### config.mk
export PLATFORM = ihp-sg13g2
export DESIGN_NAME = membrane_store
export DESIGN_NICKNAME = d
export VERILOG_FILES = /design/src/rtl/snn_pkg.sv /design/src/rtl/membrane_regfile.sv /design/src/rtl/membrane_store.sv
export SDC_FILE = /design/constraint.sdc
export NUM_CORES = 1
export LEC_CHECK = 0
export ABC_AREA = 1
export BUFFER_PORTS_ARGS = -buffer_cell sg13g2_buf_2
export CAP_MARGIN = 20
export CORE_MARGIN = 20
export CORE_UTILIZATION = 39
export DETAILED_ROUTE_END_ITERATION = 8
export GPL_ROUTABILITY_DRIVEN = 0
export HOLD_SLACK_MARGIN = 0.02
export PLACE_DENSITY = 0.53
export SLEW_MARGIN = 20
export SYNTH_ARGS = -nofsm -noshare
export SYNTH_HDL_FRONTEND = slang
export SYNTH_SLANG_ARGS = --single-unit
### constraint.sdc
create_clock -name clk -period 2.3 [get_ports clk]
set_input_delay 0.23 -clock clk [delete_from_list [all_inputs] [get_ports clk]]
set_output_delay 0.23 -clock clk [all_outputs]
set_load 0.01 [all_outputs]
### src/rtl/snn_pkg.sv
// Packet layout and field codes shared by the partial_sum adders and the membrane store.
// Packets are {src[63:60], dst[59:56], type[55:54], payload[53:0]}.
package snn_pkg;

    localparam int PKT_W     = 64;
    localparam int SRC_HI    = 63;
    localparam int SRC_LO    = 60;
    localparam int DST_HI    = 59;
    localparam int DST_LO    = 56;
    localparam int TYPE_HI   = 55;
    localparam int TYPE_LO   = 54;
    localparam int PAYLOAD_W = 54;

    localparam logic [1:0] TYPE_MP    = 2'b10;
    localparam logic [1:0] TYPE_SPIKE = 2'b11;
    localparam logic [5:0] DONE_CODE  = 6'h0F;

    typedef logic [3:0] adder_idx_t;

    typedef struct packed {
        logic [3:0]           src;
        logic [3:0]           dst;
        logic [1:0]           typ;
        logic [PAYLOAD_W-1:0] payload;
    } pkt_t;

    // Adder index relative to the mesh address of adder 0; wraps modulo 16.
    function automatic adder_idx_t adder_index(input logic [3:0] src, input logic [3:0] base);
        return src - base;
    endfunction

endpackage

### src/rtl/membrane_regfile.sv
// ROWS x COLS array of membrane potentials: one write port, one combinational
// read port and a synchronous clear of the whole array.
module membrane_regfile #(
    parameter int ROWS     = 5,
    parameter int COLS     = 5,
    parameter int WIDTH_MP = 13,
    parameter int RW       = 3,
    parameter int AW       = 3
) (
    input  logic                clk,
    input  logic                clr_i,
    input  logic                wr_en_i,
    input  logic [RW-1:0]       wr_row_i,
    input  logic [AW-1:0]       wr_col_i,
    input  logic [WIDTH_MP-1:0] wr_data_i,
    input  logic [RW-1:0]       rd_row_i,
    input  logic [AW-1:0]       rd_col_i,
    output logic [WIDTH_MP-1:0] rd_data_o
);

    logic [ROWS-1:0][COLS-1:0][WIDTH_MP-1:0] mem_q;

    always_ff @(posedge clk) begin
        if (clr_i) begin
            mem_q <= '0;
        end else if (wr_en_i) begin
            mem_q[wr_row_i][wr_col_i] <= wr_data_i;
        end
    end

    assign rd_data_o = mem_q[rd_row_i][rd_col_i];

endmodule

### src/rtl/membrane_store.sv
// Memory-side endpoint for adder packets: collects membrane potentials and spikes
// for one timestep, publishes the spike map, then replays every potential back.
module membrane_store
    import snn_pkg::*;
#(
    parameter int         WIDTH           = 64,
    parameter int         WIDTH_MP        = 13,
    parameter int         ADDER_COUNT     = 5,
    parameter int         ROWS            = 5,
    parameter logic [3:0] ADDER_ADDR_BASE = 4'b0110,
    parameter logic [3:0] MEM_ADDR        = 4'b0000
) (
    input  logic                        clk,
    input  logic                        rst_n,
    input  logic                        in_valid,
    output logic                        in_ready,
    input  logic [WIDTH-1:0]            in_data,
    output logic                        out_valid,
    input  logic                        out_ready,
    output logic [WIDTH-1:0]            out_data,
    output logic [ROWS*ADDER_COUNT-1:0] spike_map,
    output logic                        ts_done,
    output logic [7:0]                  ts_count,
    output logic                        err_pkt
);

    localparam int NEUR  = ROWS * ADDER_COUNT;
    localparam int RW    = (ROWS > 1) ? $clog2(ROWS) : 1;
    localparam int AW    = (ADDER_COUNT > 1) ? $clog2(ADDER_COUNT) : 1;
    localparam int NW    = (NEUR > 1) ? $clog2(NEUR) : 1;
    localparam int PAD_W = WIDTH - 10 - WIDTH_MP;

    localparam logic [0:0] ST_COLLECT = 1'b0;
    localparam logic [0:0] ST_REPLAY  = 1'b1;

    localparam logic [RW-1:0] ROW_LAST = RW'(ROWS - 1);
    localparam logic [AW-1:0] COL_LAST = AW'(ADDER_COUNT - 1);

    logic [0:0]                     state_q, state_d;
    logic                           live_q;
    logic [ADDER_COUNT-1:0][RW-1:0] row_cnt_q, row_cnt_d;
    logic [RW-1:0]                  done_cnt_q, done_cnt_d;
    logic [NEUR-1:0]                pending_q, pending_d;
    logic [NEUR-1:0]                spike_map_q, spike_map_d;
    logic                           ts_done_q, ts_done_d;
    logic [7:0]                     ts_count_q, ts_count_d;
    logic                           err_q, err_d;
    logic [RW-1:0]                  rep_row_q, rep_row_d;
    logic [AW-1:0]                  rep_col_q, rep_col_d;

    pkt_t                            pkt;
    adder_idx_t                      idx;
    logic [AW-1:0]                   col;
    logic [2:0]                      spk_r, spk_a;
    logic [NW-1:0]                   spk_bit;
    logic                            hdr_ok, spk_ok, is_mp, is_done;
    logic                            accept, out_fire, wr_en;
    logic [WIDTH_MP-1:0]             rd_mp;
    logic [PAYLOAD_W-WIDTH_MP-1:0]   payload_unused;

    assign pkt            = pkt_t'(in_data);
    assign idx            = adder_index(pkt.src, ADDER_ADDR_BASE);
    assign col            = idx[AW-1:0];
    assign spk_r          = pkt.payload[5:3];
    assign spk_a          = pkt.payload[2:0];
    assign spk_bit        = NW'(int'(spk_r) * ADDER_COUNT + int'(spk_a));
    assign payload_unused = pkt.payload[PAYLOAD_W-1:WIDTH_MP];

    assign hdr_ok  = (pkt.dst == MEM_ADDR) && (int'(idx) < ADDER_COUNT)
                     && ((pkt.typ == TYPE_MP) || (pkt.typ == TYPE_SPIKE));
    assign is_mp   = (pkt.typ == TYPE_MP);
    assign is_done = (pkt.typ == TYPE_SPIKE) && (pkt.payload[5:0] == DONE_CODE);
    assign spk_ok  = (int'(spk_r) < ROWS) && (int'(spk_a) < ADDER_COUNT);

    // The ts_done cycle is a one-cycle gap before the first replay packet.
    assign in_ready  = live_q && (state_q == ST_COLLECT);
    assign out_valid = (state_q == ST_REPLAY) && !ts_done_q;
    assign accept    = in_valid && in_ready;
    assign out_fire  = out_valid && out_ready;
    assign wr_en     = accept && hdr_ok && is_mp;

    always_comb begin
        state_d     = state_q;
        row_cnt_d   = row_cnt_q;
        done_cnt_d  = done_cnt_q;
        pending_d   = pending_q;
        spike_map_d = spike_map_q;
        ts_done_d   = 1'b0;
        ts_count_d  = ts_count_q;
        err_d       = 1'b0;
        rep_row_d   = rep_row_q;
        rep_col_d   = rep_col_q;

        if (accept) begin
            if (!hdr_ok) begin
                err_d = 1'b1;
            end else if (is_mp) begin
                row_cnt_d[col] = (row_cnt_q[col] == ROW_LAST) ? '0 : row_cnt_q[col] + 1'b1;
            end else if (is_done) begin
                if (done_cnt_q == ROW_LAST) begin
                    spike_map_d = pending_q;
                    pending_d   = '0;
                    ts_done_d   = 1'b1;
                    ts_count_d  = ts_count_q + 8'd1;
                    done_cnt_d  = '0;
                    state_d     = ST_REPLAY;
                    // A non-zero row counter means some adder fell short this timestep.
                    err_d       = |row_cnt_q;
                end else begin
                    done_cnt_d = done_cnt_q + 1'b1;
                end
            end else if (!spk_ok) begin
                err_d = 1'b1;
            end else begin
                pending_d[spk_bit] = 1'b1;
            end
        end

        if (out_fire) begin
            if (rep_col_q == COL_LAST) begin
                rep_col_d = '0;
                if (rep_row_q == ROW_LAST) begin
                    rep_row_d = '0;
                    state_d   = ST_COLLECT;
                end else begin
                    rep_row_d = rep_row_q + 1'b1;
                end
            end else begin
                rep_col_d = rep_col_q + 1'b1;
            end
        end
    end

    always_ff @(posedge clk) begin
        if (!rst_n) begin
            state_q     <= ST_COLLECT;
            live_q      <= 1'b0;
            row_cnt_q   <= '0;
            done_cnt_q  <= '0;
            pending_q   <= '0;
            spike_map_q <= '0;
            ts_done_q   <= 1'b0;
            ts_count_q  <= '0;
            err_q       <= 1'b0;
            rep_row_q   <= '0;
            rep_col_q   <= '0;
        end else begin
            state_q     <= state_d;
            live_q      <= 1'b1;
            row_cnt_q   <= row_cnt_d;
            done_cnt_q  <= done_cnt_d;
            pending_q   <= pending_d;
            spike_map_q <= spike_map_d;
            ts_done_q   <= ts_done_d;
            ts_count_q  <= ts_count_d;
            err_q       <= err_d;
            rep_row_q   <= rep_row_d;
            rep_col_q   <= rep_col_d;
        end
    end

    membrane_regfile #(
        .ROWS     (ROWS),
        .COLS     (ADDER_COUNT),
        .WIDTH_MP (WIDTH_MP),
        .RW       (RW),
        .AW       (AW)
    ) u_regfile (
        .clk       (clk),
        .clr_i     (!rst_n),
        .wr_en_i   (wr_en),
        .wr_row_i  (row_cnt_q[col]),
        .wr_col_i  (col),
        .wr_data_i (pkt.payload[WIDTH_MP-1:0]),
        .rd_row_i  (rep_row_q),
        .rd_col_i  (rep_col_q),
        .rd_data_o (rd_mp)
    );

    assign out_data  = {MEM_ADDR, ADDER_ADDR_BASE + 4'(rep_col_q), TYPE_MP, {PAD_W{1'b0}}, rd_mp};
    assign spike_map = spike_map_q;
    assign ts_done   = ts_done_q;
    assign ts_count  = ts_count_q;
    assign err_pkt   = err_q;

endmodule

# Word level (Yosys, flattened, before mapping)
# Index checks and enable logic that the tools add are counted.
# totals
register_bits	411
latchBits	0
rom_bits	0
elab_cells	138
mem_count	0
ram_bits	0
# op_classes
n_addsub	8
n_shift	0
n_reduce_logical	25
magnitude_cmp	11
muxes	38
multipliers	1
eq_ne	8
div_mod_pow	0
bitwise	7
# ops
operator	n
325-bit bitwise mux	1
65-bit binary-select mux with 3-bit select	1
65-bit demux with 3-bit select	1
65-bit two-way mux	2
25-bit two-way mux	3
13-bit binary-select mux with 3-bit select	1
13-bit demux with 3-bit select	1
13-bit two-way mux	2
25-bit bitwise OR	1
3-bit two-way mux	6
3-bit by 4-bit < comparator with 1-bit output (second input constant)	4
1-bit two-way mux	16
15-bit bitwise mux	1
15-bit OR reduction	1
1-bit logical AND	13
3-bit by 1-bit adder with 3-bit output (second input constant)	4
3-bit equality test (second input constant)	4
5-bit AND reduction	2
3-bit binary-select mux with 3-bit select	1
3-bit demux with 3-bit select	1
8-bit by 1-bit adder with 8-bit output (second input constant)	1
6-bit by 4-bit equality test with 1-bit output (second input constant)	1
3-bit by 1-bit greater-or-equal comparator with 1-bit output (second input constant)	2
3-bit < comparator (second input constant)	2
19 further kinds	26

# Longest topological paths before layout
# Gate-level depths: netlist of the first run.
# depth
word_depth	9
mapped_depth	15
ltp_nobuf	13

# Cells and area by module
# A second synthesis of the first run with hierarchy kept.
# hier_totals
hier_cells	2749
area_unflattened_um2	40302.1
# by_module_without_submodules
module	area_each_um2	cells_per_inst	n_inst
membrane_regfile	31977.6	2188	1
membrane_store	8324.5	561	1

# Worst setup path after synthesis of the first run
# No wires, ideal clock.
# synth_timing
path_kind	input to register
from	in in_data[61]
to	reg u_regfile.mem_q[18] in the netlist's numbering
path_buffers	5
t_arrival_ps	1313
path_stages	14
required_ps	2178
setup_time_ps	122
slack_ps	864
path_cell_list	buf_8 nand2_2 buf_8 a21oi_2 inv_2 nor3_2 nand2_2 nor3_2 buf_8 nand2_1 buf_4 buf_8 o21ai_1 a21oi_1
# synth_via
elab_chain_len	8
word_cells_on_any_way	19
cone_classes	add/sub (1); order compare (5); mux (7); reduce/logical (6)
# synth_rtl
element	line_no	rtl
start, declared	membrane_store.sv:17	input logic [WIDTH-1:0] in_data,
4-bit by 3-bit subtractor with 4-bit output (*)	snn_pkg.sv:29	return src - base;
3-bit binary-select mux with 3-bit select, or another cell as far along	membrane_store.sv:172	.wr_row_i (row_cnt_q[col]),
3-bit two-way mux (implied by the code) or 1-bit logical AND (tied branches)	membrane_store.sv:172, membrane_regfile.sv:27	
3-bit by 4-bit < comparator with 1-bit output (implied by the code), or another cell as far along	membrane_regfile.sv:27	mem_q[wr_row_i][wr_col_i] <= wr_data_i;
1-bit logical AND (implied by the code) or 13-bit demux with 3-bit select (tied branches)	membrane_regfile.sv:27	
65-bit two-way mux (implied by the code)	membrane_regfile.sv:27	
65-bit demux with 3-bit select	membrane_regfile.sv:27	
325-bit bitwise mux	membrane_regfile.sv:27	
end signal, assigned by index	membrane_regfile.sv:27	
end, declared	membrane_regfile.sv:21	logic [ROWS-1:0][COLS-1:0][WIDTH_MP-1:0] mem_q;
# Every way passes the cells marked *; elsewhere a longest branch is shown, timed or not. The select of a mux whose other input is x is not followed.
# A chain may end at the register's enable or synchronous reset.

# Final worst setup path of the first run
# layout_timing
from	reg rep_row_q[1]
to	out out_data[8]
# layout_via
elab_chain_len	4
# layout_rtl
element	line_no	rtl
start, declared	membrane_store.sv:48	logic [RW-1:0] rep_row_q, rep_row_d;
start signal, assigned	membrane_store.sv:157	rep_row_q <= rep_row_d;
65-bit binary-select mux with 3-bit select	membrane_regfile.sv:31	assign rd_data_o = mem_q[rd_row_i][rd_col_i];
65-bit two-way mux (implied by the code)	membrane_regfile.sv:31	
13-bit binary-select mux with 3-bit select	membrane_regfile.sv:31	
13-bit two-way mux (implied by the code)	membrane_regfile.sv:31	
end, declared	membrane_store.sv:20	output logic [WIDTH-1:0] out_data,
# No other way between the ends. The select of a mux whose other input is x is not followed.

==> results of run 1 <==
## path summary, 6_finish.rpt
path / to / slack, ns
setup / recovery: out_data[8] / 0.14
hold / removal: row_cnt_q[11] / 0.17
setup reg to reg: u_regfile.mem_q[140] / 0.45
hold reg to reg: u_regfile.mem_q[300] / 0.28
## per-layer routing
layer   GRT usage, %  up-vias
Metal1             -     9362
Metal2          21.0     8249
Metal3          15.3      285
Metal4        0.0265        4
Metal5             0        -
## power breakdown
group / internal (W) / switching, W / total (W)
combinational: 0.0000962 / 0.000400 / 0.000496
clock: 0.00417 / 0.00219 / 0.00636
sequential: 0.00968 / 0.000000298 / 0.00969
## synthesized netlist by cell type
cell / number / area share [%]
a21o_1: 1 / 0.033
a21oi_1: 328 / 7.6
a21oi_2: 1 / 0.037
a221oi_1: 1 / 0.037
a22oi_1: 131 / 3.6
and2_1: 3 / 0.070
and3_1: 1 / 0.033
buf_1: 165 / 3.1
buf_16: 1 / 0.12
buf_2: 33 / 0.77
buf_4: 42 / 1.6
buf_8: 41 / 2.5
dfrbpq_1: 411 / 52
inv_1: 235 / 3.3
inv_2: 5 / 0.093
inv_4: 17 / 0.47
inv_8: 1 / 0.046
nand2_1: 66 / 1.2
nand2_2: 30 / 0.84
nand2b_1: 3 / 0.070
nand3_1: 17 / 0.40
nand4_1: 15 / 0.42
nor2_1: 309 / 5.7
nor2_2: 50 / 1.4
nor2b_1: 58 / 1.3
nor2b_2: 14 / 0.46
nor3_1: 122 / 2.8
nor3_2: 69 / 2.9
nor4_1: 3 / 0.084
o21ai_1: 296 / 6.9
or2_1: 1 / 0.023
or3_1: 1 / 0.033
tiehi: 1 / 0.019
tielo: 1 / 0.019
xnor2_1: 9 / 0.33
xor2_1: 1 / 0.037
## critical path: stages, from the launching register on
cell	delay, ns
dfrbpq_2	0.21
nor2_2	0.07
buf_2	0.12
buf_4	0.12
buf_2	0.12
a22oi_1	0.17
a21oi_2	0.11
a21oi_1	0.08
o21ai_1	0.13
o21ai_1	0.27
nand2_1	0.12
buf_2	0.11
## timing repair
| action | in CTS | in global routing |
|---|---|---|
| gates resized for setup | 9 | 41 |
| hold buffers | 0 | 0 |
| pin swaps | 4 | 21 |
| setup endpoints to repair | 13 | 13 |
## cells by family (layout without fill, tap and decap cells)
| logic type | count (synthesis) | after routing | share of synthesized area, % |
|---|---|---|---|
| xor gates and xnor gates | 10 | 10 | 0.372 |
| DFF | 411 | 411 | 51.6 |
| AOI/OAI and AO/OA | 758 | 758 | 18.3 |
| and+or+nand+nor | 762 | 762 | 17.9 |
| buffers and inverters | 540 | 722 | 11.9 |
| other | 2 | 458 | 0.0372 |
## cell type report
cell class | instances | area [um2]
tie cells | 458 | 3320
fillers | 5897 | 52300
flip-flops and latches | 411 | 20100
multi-input cells | 1530 | 14300
inverters | 258 | 1520
repair buffers | 398 | 3280
clock buffers | 66 | 2990
## state kept, by name (all words and copies together) (netlist names), 3 cells and up
register and count:
u_regfile.mem_q 325, pending_q 25, spike_map 25, row_cnt_q 15
ts_count 8, done_cnt_q 3, rep_col_q 3, rep_row_q 3
## per-stage QoR
stage / hold slack (ns) / TNS (ns) / instances
6_report: 0.175 / 0 / 3121
5_1_grt: 0.136 / 0 / 3121
4_1_cts: 0.129 / -0.00111 / 3121
3_5_place_dp: 0.276 / 0 / 3055
3_3_place_gp: 0.276 / 0 / 3055
2_1_floorplan: 0.262 / 0 / 2939
==> flow_metrics.py, run 1 <==
metrics = {
    "routing": {
        "metal4_length_mm": 1.83,
        "maxUsedRoutingLayer": "Metal5",
        "vias": 17900,
        "drc_errors": 0,
        "ant_nets": 0,
        "viasPerCell": 5.74,
        "metal2_length_mm": 44.9,
        "routed-wl-metal3_mm": 41.7,
        "first_pass_iters": 5,
        "wire_per_inst_um": 28.4,
        "drt_iter0_markers": 860,
        "drt-total-wl_mm": 88.6,
    },
    "job": {
        "cap_violations": 0,
    },
    "placed_design": {
        "hpwl_mm": 69.3,
        "place_area_um2": 42400,
        "dp_slack_ns": 0.200,
        "io_buffers": 80,
    },
    "sta": {
        "worst_pin_slew_ns": 0.398,
        "drv_fanout": 0,
        "clock.fmax_mhz": 463,
        "hold_violations": 0,
        "final.setup_skew_ns": 0.00714,
        "period_minus_slack_ns": 2.16,
        "finalSetupViolCount": 0,
        "finalMaxSlewViolations": 0,
        "period_share_pct": 93.8,
        "slew_headroom_pct": 84.1,
        "setup_slack_ns": 0.142,
        "rsz0062_at_grt": "false",
    },
    "setup_path": {
        "path_class": "reg -> out",
        "critPathMaxFanout": 8,
        "crit_arrival_ns": 1.93,
        "startpoint_type": "register",
        "worstSetupStartpoint": "rep_row_q[1]",
        "cp.required_ns": 2.07,
        "critPathCaptureType": "output pin",
        "r2r_start": "row_cnt_q[5]",
        "reg2reg_depth": 11,
    },
    "synth": {
        "synth.avg_cell_area_um2": 15.7,
        "netlist_area_um2": 39000,
        "synthCells": 2483,
        "yosysSeqAreaShare_pct": 51.6,
        "ys_warn_count": 1,
        "synth_seq_cells": 411,
        "synth_cell_types": 36,
    },
    "floorplanning": {
        "die-area_um2": 127000,
        "die_y_um": 356,
        "tap_cells": 0,
        "rows": 82,
        "die_w_um": 356,
        "start_util_pct": 39.9,
        "ios": 169,
        "core_um2": 97900,
    },
    "finish": {
        "final_common_cell": "tiehi",
        "drive_gt1_share_pct": 13.3,
        "fin_util_pct": 46.6,
        "fin_area_um2": 45600,
        "antenna_cells": 0,
        "areaGrowthSynthToFinish_pct": 16.8,
        "fin_nets": 3186,
        "final_cell_mix": "tiehi (412), dfrbpq_1 (408), a21oi_1 (320)",
    },
    "clock_network": {
        "cts_num_sinks": 411,
        "path_clk_slew_ns": 0.02,
        "postCtsSetupBuffers": 0,
        "cts_max_level": 3,
        "insertion_delay_ns": 0.29,
        "cts_made_buffers": 61,
        "ctsLongestPathBuffers": 3,
        "cts_root_buf": "buf_16",
        "cts_tree": "done",
    },
    "worst_hold_path": {
        "min_path_cells": 3,
        "hp-start": "rst_n",
        "min_path_type": "in -> reg",
    },
    "power_and_ir_drop": {
        "cellLeakagePower_nw": 3480,
        "peakVddDrop_v": 0.0326,
        "power.total_w": 0.0165,
        "pwr_density_cell_nw_per_um2": 363,
    },
    "global_route": {
        "antenna_found_initial": 0,
        "grt_pass1_vias": 18100,
        "grt_pass1_wl_mm": 133,
        "grtUsageTotal_pct": 8.95,
        "globalRouteOverflowTotal": 0,
        "grt_max_degree": 9,
    },
    "status": {
        "status": "finished, final reports clean",
    },
}
Power figures use the tool's default switching activity.
==> run 2: changes to the inputs <==
CORE_UTILIZATION = 30   (was 39)
PLACE_DENSITY = 0.42   (was 0.53)
==> flow_metrics.py, run 2 (synthesis results as in run 1) <==
metrics = {
    "placed_design": {
        "io_buffers": 80,
        "hpwl_mm": 72.7,
        "dp.cells": 3059,
        "place_area_um2": 42600,
    },
    "sta": {
        "worst_hold_slack_ns": 0.167,
        "drv_fanout": 0,
        "hold_violations": 0,
        "worst_pin_slew_ns": 0.433,
        "slew_headroom_pct": 82.7,
        "finalMaxSlewViolations": 0,
        "rsz0062_at_grt": "true",
        "finalSetupViolCount": 0,
        "period_share_pct": 92.1,
        "period_minus_slack_ns": 2.12,
        "clock.fmax_mhz": 472,
        "final.setup_skew_ns": 0.0111,
    },
    "setup_path": {
        "critPathSlowestCell": "dfrbpq_2",
        "cp.required_ns": 2.07,
        "reg2reg_depth": 11,
        "r2r_start": "row_cnt_q[10]",
        "slowest_delay_ns": 0.21,
        "critPathMaxFanout": 8,
        "critPathCaptureType": "output pin",
        "path_class": "reg -> out",
        "rr_endpoint": "u_regfile.mem_q[34]",
        "crit_arrival_ns": 1.89,
        "worstSetupEndpoint": "out_data[1]",
        "startpoint_type": "register",
        "crit_chain": "nor2_2 > buf_4 > buf_8 > buf_1 > a22oi_1 > a21oi_1 > o21ai_1 > o21ai_1 > buf_2 > o21ai_1 > nand2_1 > buf_2",
        "worstSetupStartpoint": "rep_row_q[1]",
        "cp_common_cell": "o21ai_1",
        "reg2reg_slack_ns": 0.48,
    },
    "routing": {
        "drt_iter0_markers": 631,
        "vias": 17700,
        "metal2_length_mm": 49.2,
        "first_pass_iters": 4,
        "metal4_length_mm": 1.40,
        "ant_nets": 0,
        "viasPerCell": 5.66,
        "routed-wl-metal3_mm": 42.1,
        "wire_per_inst_um": 29.6,
        "drc_errors": 0,
        "drt-total-wl_mm": 92.7,
    },
    "job": {
        "cap_violations": 0,
    },
    "floorplanning": {
        "core_um2": 128000,
        "start_util_pct": 30.5,
        "die_w_um": 401,
        "die_y_um": 401,
        "ios": 169,
        "rows": 94,
        "tap_cells": 0,
        "die-area_um2": 161000,
    },
    "clock_network": {
        "cts_made_buffers": 61,
        "cts_tree": "done",
        "path_clk_slew_ns": 0.03,
        "ctsLongestPathBuffers": 3,
        "cts_max_level": 3,
        "insertion_delay_ns": 0.30,
        "cts_num_sinks": 411,
        "cts_root_buf": "buf_16",
    },
    "finish": {
        "final_cell_mix": "tiehi (412), dfrbpq_1 (408), a21oi_1 (318)",
        "fin_util_pct": 35.8,
        "final_common_cell": "tiehi",
        "antenna_cells": 0,
        "areaGrowthSynthToFinish_pct": 17.4,
        "fin_area_um2": 45800,
        "largest_reg_flops": 325,
        "num-fill-cells": 8357,
        "regMostFlops": "u_regfile.mem_q",
        "fin_nets": 3194,
        "fin_cells": 3129,
        "drive_gt1_share_pct": 13.9,
    },
    "power_and_ir_drop": {
        "peakVddDrop_v": 0.00873,
        "cellLeakagePower_nw": 5320,
        "pwr_density_cell_nw_per_um2": 363,
    },
    "status": {
        "status": "finished, final reports clean",
    },
    "worst_hold_path": {
        "min_path_type": "in -> reg",
    },
    "global_route": {
        "antenna_found_initial": 0,
        "grt_pass1_wl_mm": 137,
        "globalRouteOverflowTotal": 0,
        "grt.metal4_usage_pct": 0,
        "use_metal2_pct": 17.8,
        "grt_max_degree": 9,
        "grtUsageTotal_pct": 7.45,
        "grt_pass1_vias": 18500,
        "grt.busiest_layer": "Metal2",
        "grtUsagemetal3_pct": 12.5,
    },
}
## run 2: cell types whose count changed in the layout (fill, tap and decap cells not counted), sizes merged
cell,delta
buf,+8
## run 2: stage by stage
stage | TNS (ns) | setup slack [ns] | total power [W]
floorplan | 0 | 0.864 | 0.0101
global placement | 0 | 0.201 | 0.0103
detailed placement | 0 | 0.172 | 0.0103
CTS | 0 | 0.00328 | 0.0167
global route | -0.00713 | -0.00470 | 0.0170
finish | 0 | 0.182 | 0.0166
## run 2: worst min-delay path by stage
stage / cells after the start / to / start / slack, ns
after floorplan: 0 / live_q / rst_n / 0.26
after global placement: 2 / u_regfile.mem_q[283] / u_regfile.mem_q[283] / 0.27
after detailed placement: 2 / u_regfile.mem_q[299] / u_regfile.mem_q[299] / 0.28
after CTS: 3 / u_regfile.mem_q[155] / in_data[12] / 0.11
after global routing: 3 / u_regfile.mem_q[155] / in_data[12] / 0.11
final: 3 / row_cnt_q[2] / rst_n / 0.17
## run 2: routing by layer
layer	vias up	share of wire (%)
Metal1	9371	-
Metal3	210	45
Metal5	-	0
Metal2	8139	53
Metal4	0	1.5
## run 2: repair_timing
action	4_1_cts	5_1_grt
pin swaps	1	17
hold buffers	0	0
setup buffers	0	4
setup endpoints to repair	13	13
gates resized for setup	9	32
## run 2: worst max-delay path: cells and delay by family (launching register included)
kind / cells / cell delay (ns)
compound gates: 5 / 0.61
buf+inv: 5 / 0.57
flops: 1 / 0.21
simple gates: 2 / 0.19
## run 2: power breakdown
part	switching [W]	internal, W
clock network	0.00226	0.00417
logic	0.000402	0.0000953
registers	0.000000336	0.00968
total	0.00266	0.0139
## run 2: cell type report
cell class	count	area (um2)	area share, %
clock buffer	66	2990	6.54
multi-input combinational	1530	14300	31.3
tie	458	3320	7.26
timing repair buffer	406	3510	7.65
sequential	411	20100	44.0
inverter	258	1520	3.32
==> run 3: changes to the inputs <==
ABC_AREA = 0   (was 1)
==> flow_metrics.py, run 3 <==
metrics = {
    "floorplanning": {
        "core_um2": 125000,
        "die-area_um2": 158000,
        "start_util_pct": 30.5,
        "die_w_um": 397,
        "die_y_um": 397,
        "rows": 93,
        "tap_cells": 0,
        "ios": 169,
    },
    "synth": {
        "synth_seq_cells": 411,
        "netlist_area_um2": 38300,
        "synth.avg_cell_area_um2": 17.8,
        "yosys.area.top_type": "dfrbpq_1",
        "synth_cell_types": 39,
        "ys_top_cells_by_count": "dfrbpq_1 (411), o21ai_1 (372), nand3_1 (343)",
        "synthTopCellsByArea": "dfrbpq_1 (53%), o21ai_1 (8.8%), nand3_1 (8.1%), mux4_1 (4.3%), buf_1 (3.8%)",
        "synth_top_area_share_pct": 52.6,
        "yosysMostFrequentCell": "dfrbpq_1",
        "synthCells": 2153,
        "yosysSeqAreaShare_pct": 52.6,
        "synth_ff_type": "dfrbpq_1",
        "ys_warn_count": 1,
    },
    "sta": {
        "hold_violations": 0,
        "tns_ns": 0,
        "slew_headroom_pct": 79.2,
        "finalMaxSlewViolations": 0,
        "drv_fanout": 0,
        "finalSetupViolCount": 0,
        "clock.fmax_mhz": 470,
        "period_share_pct": 92.5,
        "rsz0062_at_grt": "false",
        "final.setup_skew_ns": 0.00774,
        "worst_pin_slew_ns": 0.522,
        "period_minus_slack_ns": 2.13,
    },
    "finish": {
        "regMostFlops": "u_regfile.mem_q",
        "fin_nets": 2814,
        "final_common_cell": "tiehi",
        "areaGrowthSynthToFinish_pct": 16.7,
        "drive_gt1_share_pct": 8.88,
        "largest_reg_flops": 325,
        "fin_cells": 2749,
        "final_cell_mix": "tiehi (412), dfrbpq_1 (409), o21ai_1 (372)",
        "antenna_cells": 0,
    },
    "setup_path": {
        "critPathCaptureType": "output pin",
        "slowest_delay_ns": 0.28,
        "cp_common_cell": "buf_1",
        "r2r_start": "live_q",
        "crit_family": "buffers and inverters",
        "critPathMaxFanout": 8,
        "critPathSlowestCell": "or4_1",
        "crit_chain": "inv_2 > buf_1 > buf_1 > buf_1 > a22oi_1 > nor2_1 > or4_1 > buf_2",
        "cp.required_ns": 2.07,
        "cp.buffers_inverters": 5,
        "reg2reg_depth": 10,
        "path_class": "reg -> out",
        "startpoint_type": "register",
        "crit_arrival_ns": 1.90,
        "reg2reg_slack_ns": 0.38,
        "rr_endpoint": "u_regfile.mem_q[2]",
    },
    "worst_hold_path": {
        "min_path_cells": 3,
        "min_path_type": "in -> reg",
        "hp-start": "in_data[12]",
        "holdPathEnd": "u_regfile.mem_q[259]",
    },
    "routing": {
        "ant_nets": 0,
        "viasPerCell": 5.97,
        "metal4_length_um": 673,
        "drt_iter0_markers": 697,
        "wire_per_inst_um": 32.6,
        "drt-total-wl_mm": 89.7,
        "drc_errors": 0,
        "vias": 16400,
        "metal2_length_mm": 45.9,
        "routed-wl-metal3_mm": 43.1,
        "first_pass_iters": 4,
    },
    "clock_network": {
        "path_clk_slew_ns": 0.03,
        "cts_tree": "done",
        "cts_made_buffers": 61,
        "cts_hold_buf": 0,
        "cts_root_buf": "buf_16",
        "ctsLongestPathBuffers": 3,
        "cts_max_level": 3,
        "insertion_delay_ns": 0.30,
        "cts_num_sinks": 411,
    },
    "status": {
        "status": "finished, final reports clean",
    },
    "power_and_ir_drop": {
        "pwr-share-comb_pct": 2.6,
        "cellLeakagePower_nw": 5240,
        "p_int_w": 0.0139,
        "power.total_w": 0.0165,
        "seqPwrFrac_pct": 58.7,
        "p_sw_share_pct": 15.5,
        "peakVddDrop_v": 0.00768,
        "clkPwrFrac_pct": 38.7,
        "pwr_density_cell_nw_per_um2": 370,
        "power_switching_w": 0.00255,
    },
    "global_route": {
        "globalRouteOverflowTotal": 0,
        "grt_pass1_vias": 17600,
        "grt_max_degree": 9,
        "grtUsageTotal_pct": 7.29,
        "antenna_found_initial": 0,
        "grt_pass1_wl_mm": 132,
    },
    "placed_design": {
        "hpwl_mm": 70.1,
        "io_buffers": 80,
        "dp.cells": 2683,
    },
    "job": {
        "cap_violations": 0,
    },
}
==> run 3: per-layer routing <==
metal	vias up	GRT usage, %	share of wire (%)
Metal1	8654	-	-
Metal4	0	0.0185	0.75
Metal5	-	0	0
Metal3	129	13.0	48
Metal2	7632	16.4	51
==> run 3: worst register-to-register path: stages (launching register included) <==
cell and delay (ns):
dfrbpq_1 0.17, nor2b_2 0.13, nand4_1 0.27, buf_1 0.19, nor3_1 0.16, buf_1 0.25
nand3_1 0.14, buf_2 0.16, buf_1 0.18, nand3_1 0.08, o21ai_1 0.05
==> run 3: timing repair <==
action | in CTS | in global routing
setup endpoints to repair | 13 | 13
setup buffers | 0 | 0
pin swaps | 0 | 1
resized for setup | 6 | 18
==> run 3: cell type report <==
class | count | area, um2
multi-input cells | 1400 | 14800
repair buffers | 399 | 3260
fillers | 8031 | 80700
clock buffers | 66 | 2990
inverters | 15 | 83.5
tie cells | 458 | 3320
flip-flops and latches | 411 | 20100
==> run 3: power by group through the flow <==
stage	Combinational, W	Sequential [W]	Clock, W
final	0.000433	0.00968	0.00639
after global routing	0.000491	0.00968	0.00675
after CTS	0.000422	0.00968	0.00649
after detailed placement	0.000421	0.00976	0
after global placement	0.000418	0.00976	0
after floorplan	0.000306	0.00976	0
==> run 3: cells by family (layout without fill, tap and decap cells) <==
| family | after synthesis | count (layout) | share of synthesized area [%] |
|---|---|---|---|
| buffers and inverters | 340 | 480 | 8.67 |
| other | 2 | 458 | 0.0379 |
| AOI/OAI and AO/OA | 534 | 534 | 13.1 |
| DFF | 411 | 411 | 52.6 |
| xor gates and xnor gates | 19 | 19 | 0.721 |
| and+or+nand+nor | 736 | 736 | 17.3 |
| muxes | 111 | 111 | 7.50 |
==> run 3: how the worst max path moves through the flow <==
stage	end	slack [ns]	depth (start not counted)	start
finish	out_data[9]	0.17	8	rep_row_q[2]
global route	out_data[5]	0.001	8	rep_row_q[2]
CTS	out_data[10]	0.02	9	rep_row_q[2]
detailed placement	u_regfile.mem_q[73]	0.21	11	in_data[55]
global placement	u_regfile.mem_q[75]	0.23	11	in_data[55]
floorplan	out_data[5]	0.78	7	rep_row_q[0]
==> run 3: stage by stage <==
stage / worst slack (ns) / area, um2 / utilization [%] / hold WS [ns]
final: 0.172 / 44600 / 35.6 / 0.129
after global placement: 0.235 / 41600 / 33.2 / 0.274
after floorplan: 0.783 / 41600 / - / 0.262
after CTS: 0.0203 / 44600 / 35.6 / 0.0580
after global routing: 0.00124 / 44600 / 35.6 / 0.0581
after detailed placement: 0.211 / 41600 / 33.2 / 0.276
